[src/rtl/axis_packer_pkg.sv]
// Shared types and constants for the 16-to-32-bit AXI-Stream sample packer:
// data widths, byte-enable patterns and the packing FSM state type.
package axis_packer_pkg;

    localparam int IN_W   = 16;
    localparam int OUT_W  = 32;
    localparam int KEEP_W = OUT_W / 8;

    localparam logic [KEEP_W-1:0] KEEP_FULL = 4'b1111;
    localparam logic [KEEP_W-1:0] KEEP_HALF = 4'b0011;

    typedef enum logic {
        EMPTY = 1'b0,
        HALF  = 1'b1
    } pack_state_e;

endpackage

[src/rtl/axis_sample_packer.sv]
// Packs pairs of 16-bit AXI-Stream samples into 32-bit words (first sample low).
// Optional frame counter output enabled by defining AXIS_SAMPLE_PACKER_FRAME_CNT_EN.
module axis_sample_packer
    import axis_packer_pkg::*;
(
    input  logic              clk,
    input  logic              resetn,
    input  logic [IN_W-1:0]   s_axis_tdata,
    input  logic              s_axis_tvalid,
    input  logic              s_axis_tlast,
    output logic              s_axis_tready,
    output logic [OUT_W-1:0]  m_axis_tdata,
    output logic [KEEP_W-1:0] m_axis_tkeep,
    output logic              m_axis_tvalid,
    output logic              m_axis_tlast,
    input  logic              m_axis_tready
`ifdef AXIS_SAMPLE_PACKER_FRAME_CNT_EN
    ,
    output logic [15:0]       frame_count
`endif
);

    pack_state_e       state_q;
    logic [IN_W-1:0]   lo_q;
    logic [OUT_W-1:0]  tdata_q;
    logic [KEEP_W-1:0] tkeep_q;
    logic              tvalid_q;
    logic              tlast_q;

    logic in_fire;
    logic out_fire;

    // A new word may only be loaded when the output slot is free or draining now,
    // which also keeps the held word stable under backpressure.
    assign s_axis_tready = resetn & (~tvalid_q | m_axis_tready);
    assign in_fire       = s_axis_tvalid & s_axis_tready;
    assign out_fire      = tvalid_q & m_axis_tready;

    always_ff @(posedge clk or negedge resetn) begin
        if (!resetn) begin
            state_q  <= EMPTY;
            lo_q     <= '0;
            tdata_q  <= '0;
            tkeep_q  <= '0;
            tvalid_q <= 1'b0;
            tlast_q  <= 1'b0;
        end else begin
            if (out_fire) begin
                tvalid_q <= 1'b0;
            end
            if (in_fire) begin
                case (state_q)
                    EMPTY: begin
                        if (s_axis_tlast) begin
                            tdata_q  <= {{(OUT_W-IN_W){1'b0}}, s_axis_tdata};
                            tkeep_q  <= KEEP_HALF;
                            tlast_q  <= 1'b1;
                            tvalid_q <= 1'b1;
                        end else begin
                            lo_q    <= s_axis_tdata;
                            state_q <= HALF;
                        end
                    end
                    HALF: begin
                        tdata_q  <= {s_axis_tdata, lo_q};
                        tkeep_q  <= KEEP_FULL;
                        tlast_q  <= s_axis_tlast;
                        tvalid_q <= 1'b1;
                        state_q  <= EMPTY;
                    end
                    default: state_q <= EMPTY;
                endcase
            end
        end
    end

    assign m_axis_tdata  = tdata_q;
    assign m_axis_tkeep  = tkeep_q;
    assign m_axis_tvalid = tvalid_q;
    assign m_axis_tlast  = tlast_q;

`ifdef AXIS_SAMPLE_PACKER_FRAME_CNT_EN
    logic [15:0] frame_count_q;
    logic [15:0] frame_count_d;

    always_comb begin
        frame_count_d = frame_count_q;
        if (out_fire && tlast_q) begin
            frame_count_d = frame_count_q + 16'd1;
        end
    end

    always_ff @(posedge clk or negedge resetn) begin
        if (!resetn) begin
            frame_count_q <= '0;
        end else begin
            frame_count_q <= frame_count_d;
        end
    end

    assign frame_count = frame_count_q;
`endif

endmodule

[config.mk]
export PLATFORM = ihp-sg13g2
export DESIGN_NAME = axis_sample_packer
export DESIGN_NICKNAME = d
export VERILOG_FILES = /design/src/rtl/axis_packer_pkg.sv /design/src/rtl/axis_sample_packer.sv
export SDC_FILE = /design/constraint.sdc
export NUM_CORES = 1
export LEC_CHECK = 0
export BUFFER_PORTS_ARGS = -buffer_cell sg13g2_buf_2
export CORE_UTILIZATION = 50
export CTS_CLUSTER_DIAMETER = 80
export CTS_CLUSTER_SIZE = 5
export DETAILED_ROUTE_END_ITERATION = 6
export PLACE_DENSITY = 0.75
export SLEW_MARGIN = 10
export SYNTH_ARGS = -nofsm -noshare
export SYNTH_HDL_FRONTEND = slang
export SYNTH_SLANG_ARGS = --single-unit
[constraint.sdc]
create_clock -name clk -period 2.4 [get_ports clk]
set_input_delay 0.24 -clock clk [delete_from_list [all_inputs] [get_ports clk]]
set_output_delay 0.24 -clock clk [all_outputs]
set_load 0.05 [all_outputs]
==> key figures, run 1 <==
Outcome
  – Status: complete, no violations

Pwr
  – Maximum resistive drop on vdd: ~5300 uV
  – Leakage: ~0.25 uW
  – Pwr Density: just under 600 nW/um2

Timing
  – Final setup TNS: 0 ps
  – Final Hold Fails: 0
  – Max-fanout violation count: 0
  – Unrepaired setup endpoints after global routing: false
  – Max Slew Vio Count: 0
  – Setup violators final: 0
  – Hold Worst Slack: between 150 and 200 ps
  – Slew @ Worst Pin: 245 ps
  – Fmax: just over 700 MHz
  – Tmin final: roughly 1400 ps
  – Period utilisation layout: approximately 57%
  – Slew HR: between 90% and 100%
  – Clk_skew: around 6.3 ps

Layout
  – Register area: approximately 2600 um2
  – Share of cells above drive strength 1: around a quarter
  – Final net count: 281
  – Commonest non-fill, non-tap cell in the layout: buf_2
  – Most frequent cells in the layout: buf_2, dfrbpq_1, mux2_1, buf_1, inv_1
  – Area delta synth->final: 13.4%
  – Fillers: ~440
  – ANT cells: 0
  – Area of the multi-input gates: 1350 um2

Synth
  – Sequential area share after synthesis: 60.2%
  – Cell Area, Synth: 4320 um2
  – Cells after Synth: ~180
  – Synthesized flop and latch total: between 50 and 60
  – Yosys cell types: 20
  – Syn avg cell area: 23.6 um2
  – Synth warn: 1
  – Syn nets: a little over 200

Min path
  – Hold WC Path Type: in2reg

CTS
  – CTS tree: built
  – CTS Root Cell: buf_4
  – PostCTS Resize Cnt: 0
  – Clk buf depth: 2
  – Reg clk slew, reported paths: 50 ps
  – Total CTS buffers: 9
  – Clock sink count: between 50 and 60
  – CTS Hold Bufs: 0
  – Post-CTS Setup Inserts: 0
  – H-tree depth: 3
  – Worst skew pair latency: 230 ps

Floorplanning
  – I/O Pins: 60
  – Rows: 24
  – Chip Width: 128 um
  – Core box area: 8400 um2
  – Die area: between 15000 and 20000 um2
  – Initial Util: approximately 51%
  – Tapcells inserted: 0
  – Die H: 128 um

Drt
  – Post-route ant nets: 0
  – Final wirelength: ~7200 um
  – Routed WL per cell: 27.7 um
  – Vias per cell: around 6
  – DRC Markers: 0
  – Initial DRC count: 74
  – DRT Pass-1 Iters: 4
  – Via count: between 1500 and 2000

Critical path
  – Setup crit end: m_axis_tdata[7]
  – Worst path required time: ~2500 ps
  – CP Class: reg2reg
  – CP Data Arrival Time: 1490 ps
  – Reg-to-Reg End: m_axis_tdata[7]
  – Reg2Reg Depth: 5
  – Crit Reg-Reg Startpoint: state_q
  – R2R setup slack: 1020 ps
  – Startpoint types: flip-flop
  – CP endpoint kind: flip-flop
  – CP Max Fanout: 8
  – Crit path from: state_q

Global route
  – GRT Residual Overflow: 0
  – Largest net degree at the start of global routing: 9
  – GRT Overall Usage: 6.37%
  – Initial antenna violation count: 0
  – First-pass GRT wire length: roughly 11000 um
  – Vias in the first global route: between 1500 and 2000

Job
  – Max_cap viols: 0

Placed design
  – Post-DP HPWL: between 5000 and 6000 um
  – Final GP Congestion: ~0.53
  – Input/output buffers: 59
==> kinds of logic after synthesis <==
kind of cell | after synthesis | synth area share (%)
flip-flops | 53 | 60.2
buffers and inverters | 34 | 8.58
multiplexers | 48 | 20.2
AND/OR/NAND/NOR | 29 | 7.02
AO/OA/AOI/OAI | 19 | 4.08
==> worst max-delay path, cell delays in order (launching register included) <==
cell and delay (ps):
dfrbpq_1 230, buf_1 180, or2_1 130, and3_1 230, buf_1 260, mux2_1 220
==> through the flow <==
step           setup WS, ps  utilization, %  power [uW]  cells  area (um2)
6_report               1020            58.2        2890    261        4900
5_1_grt                 905            58.2        3010    261        4900
4_1_cts                1000            58.2        2920    261        4900
3_5_place_dp           1010            56.5        2600    249        4750
3_3_place_gp           1040            56.5        2590    249        4750
2_1_floorplan          1380               -        2350    183        4320
==> sequential cells by signal (all words and copies together) (netlist names) <==
register	count
m_axis_tdata	32
lo_q	16
m_axis_tkeep	2
m_axis_tlast	1
m_axis_tvalid	1
state_q	1
==> routing by layer <==
metal   wire (um)  GRT usage (%)  part of all wire (%)
Metal4        123              0                   1.7
Metal3       3430           10.5                    47
Metal2       3670           15.5                    51
Metal5          0              0                     0
==> how the worst min path moves through the flow <==
stage,startpoint,end,slack (ps),depth (start not counted)
finish,s_axis_tdata[12],m_axis_tdata[28],190,3
global route,s_axis_tdata[3],m_axis_tdata[19],180,3
CTS,s_axis_tdata[13],m_axis_tdata[29],180,3
detailed placement,m_axis_tkeep[1],m_axis_tkeep[1],290,1
global placement,m_axis_tkeep[1],m_axis_tkeep[1],290,1
floorplan,lo_q[0],lo_q[0],300,1
==> synth_stat cells <==
library cell	count	area share (%)
nand2b_1	1	0.21
and2_1	2	0.42
buf_2	3	0.63
nand3_1	2	0.42
nor2_1	2	0.34
buf_1	7	1.2
o21ai_1	17	3.6
buf_4	1	0.34
nand4_1	16	4.0
a21o_1	1	0.29
inv_1	17	2.1
mux2_1	48	20
buf_16	2	2.1
nand2_1	1	0.17
nand2b_2	1	0.34
or2_1	1	0.21
a21oi_1	1	0.21
dfrbpq_1	53	60
and3_1	3	0.88
buf_8	4	2.2
==> cell type report <==
type / instances / area share (%)
clock inverters: 3 / 0.334
flip-flops and latches: 53 / 53.0
repair buffers: 83 / 14.5
clock buffers: 9 / 2.67
multi-input cells: 96 / 27.6
inverters: 17 / 1.89
==> power breakdown <==
part / switching [uW] / internal (uW)
clock: 179 / 142
sequential: 104 / 1610
combinational: 533 / 325
Note: power is estimated with default switching activity, not from simulation.
==> run 2: changes to the inputs <==
==> constraint.sdc (replaced) <==
create_clock -name clk -period 1.4 [get_ports clk]
set_input_delay 0.14 -clock clk [delete_from_list [all_inputs] [get_ports clk]]
set_output_delay 0.14 -clock clk [all_outputs]
set_load 0.05 [all_outputs]
==> run 2 against run 1 <==
Compared with the run above: routed wire length up 3.4%; clock power rose by 74%; non-clock buffer count grew 2; clock-buffer cell count stayed put; sequential share of layout area down 0.22 points; die area did not move; sequential power up 72%.
==> key figures, run 2 (same netlist as run 1, synthesis figures left out) <==
Floorplanning
  – Rows: 24 (unchanged)
  – Tapcells inserted: 0 (unchanged)
  – Initial Util: 51.4% (unchanged)
  – Core box area: 8400 um2 (unchanged)
  – Chip Width: 128 um (unchanged)
  – Die area: 16400 um2 (unchanged)
  – Die H: 128 um (unchanged)
  – I/O Pins: 60 (unchanged)

CTS
  – H-tree depth: 3 (unchanged)
  – PostCTS Resize Cnt: 0 (unchanged)
  – CTS Hold Bufs: 0 (unchanged)
  – Clk buf depth: 2 (unchanged)
  – Clock sink count: 53 (unchanged)
  – CTS Root Cell: buf_4
  – Post-CTS Setup Inserts: 0 (unchanged)
  – Worst skew pair latency: 240 ps (about the same)
  – Reg clk slew, reported paths: 50 ps (about the same)
  – CTS tree: built
  – Total CTS buffers: 9 (unchanged)

Timing
  – Final Hold Fails: 0 (unchanged)
  – Tmin final: ~1200 ps
  – Slew @ Worst Pin: 242 ps (-3.04 ps)
  – Fmax: 814 MHz
  – Max Slew Vio Count: 0 (unchanged)
  – Unrepaired setup endpoints after global routing: false
  – Slew HR: 90.3% (+0.12 points)
  – Final worst setup slack: 171 ps (-851 ps)
  – Setup violators final: 0 (unchanged)
  – Clk_skew: 5.23 ps (-1.08 ps)
  – Max-fanout violation count: 0 (unchanged)
  – Period utilisation layout: around 88%
  – Final setup TNS: 0 ps (unchanged)

Pwr
  – Sw Share: 28.5% (+0.23 points)
  – Maximum resistive drop on vdd: 5400 uV (+1.3%)
  – Clock Power Share: 11.2% (about the same)
  – Switching power: 1420 uW (+73%)
  – Sequential share of power: 59.1% (about the same)
  – Cell Int Power: 3560 uW (+72%)
  – Comb pwr share: 29.7% (about the same)
  – Pwr Density: 1010 nW/um2 (+71%)
  – Leakage: 0.245 uW (-0.93%)

Drt
  – DRT Pass-1 Iters: 4 (unchanged)
  – Vias per cell: 6.01 (about the same)
  – Metal3 wire len: 3460 um (+0.85%)
  – Via count: 1580 (+0.83%)
  – Top Layer Used: Metal4
  – WL Metal4: 116 um (-5.7%)
  – Initial DRC count: 61 (-18%)
  – Routed WL per cell: 28.4 um (+2.6%)
  – Wire length on Metal2: 3890 um (+6.0%)
  – DRC Markers: 0 (unchanged)
  – Final wirelength: 7460 um (+3.4%)
  – Post-route ant nets: 0 (unchanged)

Min path
  – WHS Endpoint: m_axis_tdata[30]
  – Hold WC Path Type: in2reg
  – Hold Crit Start: s_axis_tdata[14]
  – Hold path cells: 3 (unchanged)

Layout
  – Share of cells above drive strength 1: 27.4% (+0.94 points)
  – Commonest non-fill, non-tap cell in the layout: buf_2
  – ANT cells: 0 (unchanged)
  – Most frequent cells in the layout: buf_2, dfrbpq_1, mux2_1, buf_1, inv_1
  – Fin area: 4920 um2 (+0.41%)
  – Final net count: 283 (+0.71%)
  – Number of flip-flops under the largest register name: 32 (unchanged)
  – Fillers: 439 (-0.68%)
  – Area delta synth->final: 13.9%

Critical path
  – Startpoint types: flip-flop
  – Reg2Reg Depth: 4 (-1)
  – Crit Reg-Reg Startpoint: state_q
  – Reg-to-Reg End: m_axis_tdata[0]
  – R2R setup slack: 270 ps (-750 ps)
  – CP Data Arrival Time: 1090 ps (-400 ps)
  – CP Class: reg2out
  – CP Max Fanout: 8 (unchanged)
  – Worst path required time: 1260 ps (-1260 ps)
  – CP endpoint kind: output pin

Global route
  – Largest net degree at the start of global routing: 9 (unchanged)
  – GRT Overall Usage: 6.63% (+0.26 points)
  – GRT Residual Overflow: 0 (unchanged)
  – Vias in the first global route: 1716 (+1.5%)
  – First-pass GRT wire length: 11400 um (+2.8%)
  – Initial antenna violation count: 0 (unchanged)

Placed design
  – Post-DP Area: 4770 um2 (+0.42%)
  – Post-DP HPWL: 5750 um (+1.1%)
  – Pre-CTS setup slack: 270 ps (-739 ps)
  – Final GP Congestion: 0.541 (+1.6%)
  – Input/output buffers: 59 (unchanged)

Outcome
  – Status: complete, no violations

Job
  – Max_cap viols: 0 (unchanged)
run 2: cell count changes in the layout (fill, tap and decap cells not counted):
cell   before  now
buf_2      59   62
buf_1      24   23
run 2: how the worst max path moves through the flow:
stage | slack [ps] | endpoint | from | cells after the start
5_1_grt | 70 | s_axis_tready | m_axis_tvalid | 5
4_1_cts | 140 | s_axis_tready | m_axis_tvalid | 5
3_3_place_gp | 300 | m_axis_tdata[19] | resetn | 4
2_1_floorplan | 460 | lo_q[10] | m_axis_tvalid | 5
6_report | 170 | s_axis_tready | m_axis_tvalid | 5
3_5_place_dp | 270 | lo_q[13] | resetn | 5
run 2: routing by layer:
layer,GRT usage (%),vias to the layer above
Metal5,0,-
Metal4,0,0
Metal3,10.4,31
Metal2,16.8,713
Metal1,-,836
run 2: final cells by class:
| cell class | instances | area (um2) | share of cell area [%] |
|---|---|---|---|
| timing repair buffer | 85 | 729 | 14.8 |
| clock buffer | 9 | 131 | 2.66 |
| sequential | 53 | 2600 | 52.8 |
| multi-input combinational | 96 | 1350 | 27.5 |
| inverter | 17 | 92.5 | 1.88 |
| clock inverter | 3 | 16.3 | 0.332 |
run 2: worst max-delay path: stages (launching register included):
cell and delay [ps]:
dfrbpq_1 190, nand2b_2 60, buf_1 170, buf_1 170, and2_1 120, buf_2 140
run 2: power groups by stage:
stage | logic [uW] | registers (uW) | clock network (uW)
after floorplan | 523 | 3510 | 0
after global placement | 1470 | 2960 | 0
after detailed placement | 1500 | 2960 | 0
after CTS | 1490 | 2950 | 577
after global routing | 1570 | 2990 | 627
final | 1480 | 2940 | 559
run 2: metrics by stage:
stage               util [%]  std cells  hold WS [ps]  total power [uW]
finish                  58.5        263          85.8              4970
global route            58.5        263          69.3              5180
CTS                     58.5        263          78.4              5020
detailed placement      56.7        251           285              4460
global placement        56.7        251           286              4430
floorplan                  -        183           237              4030
==> run 3: changes to the inputs <==
--- a/config.mk
+++ b/config.mk
@@ -7,6 +7,7 @@
 export LEC_CHECK = 0
 export BUFFER_PORTS_ARGS = -buffer_cell sg13g2_buf_2
 export CORE_UTILIZATION = 50
+export CTS_BUF_LIST = sg13g2_buf_8 sg13g2_buf_16
 export CTS_CLUSTER_DIAMETER = 80
 export CTS_CLUSTER_SIZE = 5
 export DETAILED_ROUTE_END_ITERATION = 6
==> run 3 against run 2 <==
Compared with the run above: power grew 5.8%; cell count is the same; clock skew fell by 1.8 ps; flip-flop and latch count unchanged; sequential share of layout area decreased by 0.86 points; critical path type unchanged.
==> key figures, run 3 (same netlist as run 1, synthesis figures left out) <==
Outcome
  – Status: complete, no violations

Pwr
  – Leakage: 0.242 uW (-1.3%)
  – Clock Power Share: 15.9% (+4.7 points)
  – Maximum resistive drop on vdd: 6740 uV (+25%)
  – Pwr Density: 1050 nW/um2 (+4.1%)
  – Cell Int Power: 3800 uW (+6.9%)
  – Sequential share of power: 56.0% (-3.1 points)
  – Comb pwr share: 28.1% (-1.6 points)
  – Sw Share: 27.7% (-0.73 points)
  – Switching power: 1460 uW (+3.1%)

Min path
  – Hold Crit Start: s_axis_tdata[14]
  – Hold WC Path Type: in2reg

Timing
  – Max-fanout violation count: 0 (unchanged)
  – Max Slew Vio Count: 0 (unchanged)
  – Tmin final: 1170 ps (-59.7 ps)
  – Final Hold Fails: 0 (unchanged)
  – Slew @ Worst Pin: 249 ps (+7.10 ps)
  – Fmax: 855 MHz (+5.1%)
  – Final worst setup slack: 231 ps (+59.7 ps)
  – Final setup TNS: 0 ps (unchanged)
  – Unrepaired setup endpoints after global routing: false
  – Setup violators final: 0 (unchanged)
  – Clk_skew: 3.43 ps (-1.80 ps)
  – Period utilisation layout: 83.5% (-4.3 points)
  – Slew HR: 90.1% (-0.28 points)

Critical path
  – CP Data Arrival Time: 1030 ps (-60 ps)
  – Startpoint types: flip-flop
  – CP Class: reg2out
  – Crit path from: m_axis_tvalid
  – Worst path required time: 1260 ps (about the same)
  – Critical-path cell list: nand2b_2 -> buf_1 -> buf_1 -> and2_1 -> buf_2
  – Crit path max-delay cell type: dfrbpq_1
  – Crit path largest cell delay: 180 ps (about the same)
  – Crit Reg-Reg Startpoint: state_q
  – Most Frequent Cell on Critical Path: buf_1
  – CP Max Fanout: 8 (unchanged)
  – CP endpoint kind: output pin

Placed design
  – Post-DP HPWL: 5750 um (unchanged)
  – Input/output buffers: 59 (unchanged)
  – Final GP Congestion: 0.541 (unchanged)
  – Pre-CTS setup slack: 270 ps (unchanged)

Job
  – Max_cap viols: 0 (unchanged)

Global route
  – Vias in the first global route: 1710 (-0.35%)
  – GRT Residual Overflow: 0 (unchanged)
  – First-pass GRT wire length: 11400 um (about the same)
  – Largest net degree at the start of global routing: 9 (unchanged)
  – Initial antenna violation count: 0 (unchanged)
  – GRT Overall Usage: 6.63% (unchanged)

Drt
  – Vias per cell: 5.96 (-0.76%)
  – Metal3 wire len: 3470 um (+0.20%)
  – Post-route ant nets: 0 (unchanged)
  – DRC Markers: 0 (unchanged)
  – Wire length on Metal2: 3910 um (+0.59%)
  – Via count: 1568 (-0.76%)
  – Initial DRC count: 86 (+41%)
  – Final wirelength: 7440 um (-0.32%)
  – Routed WL per cell: 28.3 um (-0.32%)
  – DRT Pass-1 Iters: 4 (unchanged)
  – WL Metal4: 63 um (-46%)

Layout
  – Share of cells above drive strength 1: 27.4% (unchanged)
  – Fillers: 437 (-0.46%)
  – Register area: 2600 um2 (unchanged)
  – Final net count: 283 (unchanged)
  – ANT cells: 0 (unchanged)
  – Commonest non-fill, non-tap cell in the layout: buf_2
  – Most frequent cells in the layout: buf_2, dfrbpq_1, mux2_1, buf_1, inv_1
  – Number of flip-flops under the largest register name: 32 (unchanged)
  – Area delta synth->final: 15.8%
  – Area of the multi-input gates: 1350 um2 (unchanged)

Floorplanning
  – Chip Width: 128 um (unchanged)
  – Initial Util: 51.4% (unchanged)
  – Core box area: 8400 um2 (unchanged)
  – Die H: 128 um (unchanged)
  – Die area: 16400 um2 (unchanged)
  – I/O Pins: 60 (unchanged)
  – Rows: 24 (unchanged)
  – Tapcells inserted: 0 (unchanged)

CTS
  – Total CTS buffers: 9 (unchanged)
  – Reg clk slew, reported paths: 30 ps (-20 ps)
  – Worst skew pair latency: 180 ps (-60 ps)
  – H-tree depth: 3 (unchanged)
  – CTS Hold Bufs: 0 (unchanged)
  – Post-CTS Setup Inserts: 0 (unchanged)
  – Clock sink count: 53 (unchanged)
  – CTS Root Cell: buf_8
  – PostCTS Resize Cnt: 0 (unchanged)
  – Clk buf depth: 2 (unchanged)
  – CTS tree: built
## run 3: changes by cell type in the layout (fill, tap and decap cells not counted)
cell and change:
buf_4 -9, buf_8 +9
## run 3: per-layer routing
| metal | track usage (%) | share of wire, % | up-vias |
|---|---|---|---|
| Metal5 | 0 | 0 | - |
| Metal4 | 0 | 0.85 | 0 |
| Metal3 | 10.9 | 47 | 25 |
| Metal2 | 16.2 | 53 | 706 |
| Metal1 | - | - | 837 |
## run 3: final cells by class
type	instances	share of cell area [%]
flip-flops and latches	53	52.0
multi-input cells	96	27.0
repair buffers	85	14.6
clock buffers	9	4.25
inverters	17	1.85
clock inverters	3	0.327
## run 3: through the flow
step	power (uW)	area, um2	std cells	utilization (%)	hold slack [ps]
detailed placement	4460	4770	251	56.7	285
global route	5470	5000	263	59.5	146
floorplan	4030	4320	183	-	237
CTS	5300	5000	263	59.5	144
finish	5260	5000	263	59.5	154
global placement	4430	4770	251	56.7	286
## run 3: path summary, 6_finish.rpt
path,endpoint,slack [ps],cells after the start
max,s_axis_tready,230,5
min,m_axis_tdata[30],150,3
max reg2reg,m_axis_tdata[0],280,4
min reg2reg,m_axis_tkeep[1],290,1
max in group asynchronous,m_axis_tdata[19],500,4
min in group asynchronous,state_q,370,2
## run 3: power by group through the flow
stage	logic, uW	clock network (uW)	registers (uW)
floorplan	523	0	3510
global placement	1470	0	2960
global route	1570	901	3000
finish	1480	838	2950
detailed placement	1500	0	2960
CTS	1490	852	2960
## run 3: worst max-delay path: cells and delay by family (launching register included)
family	cells	cell delay [ps]
flip-flops	1	180
buffers and inverters	3	490
AND/OR/NAND/NOR	2	180
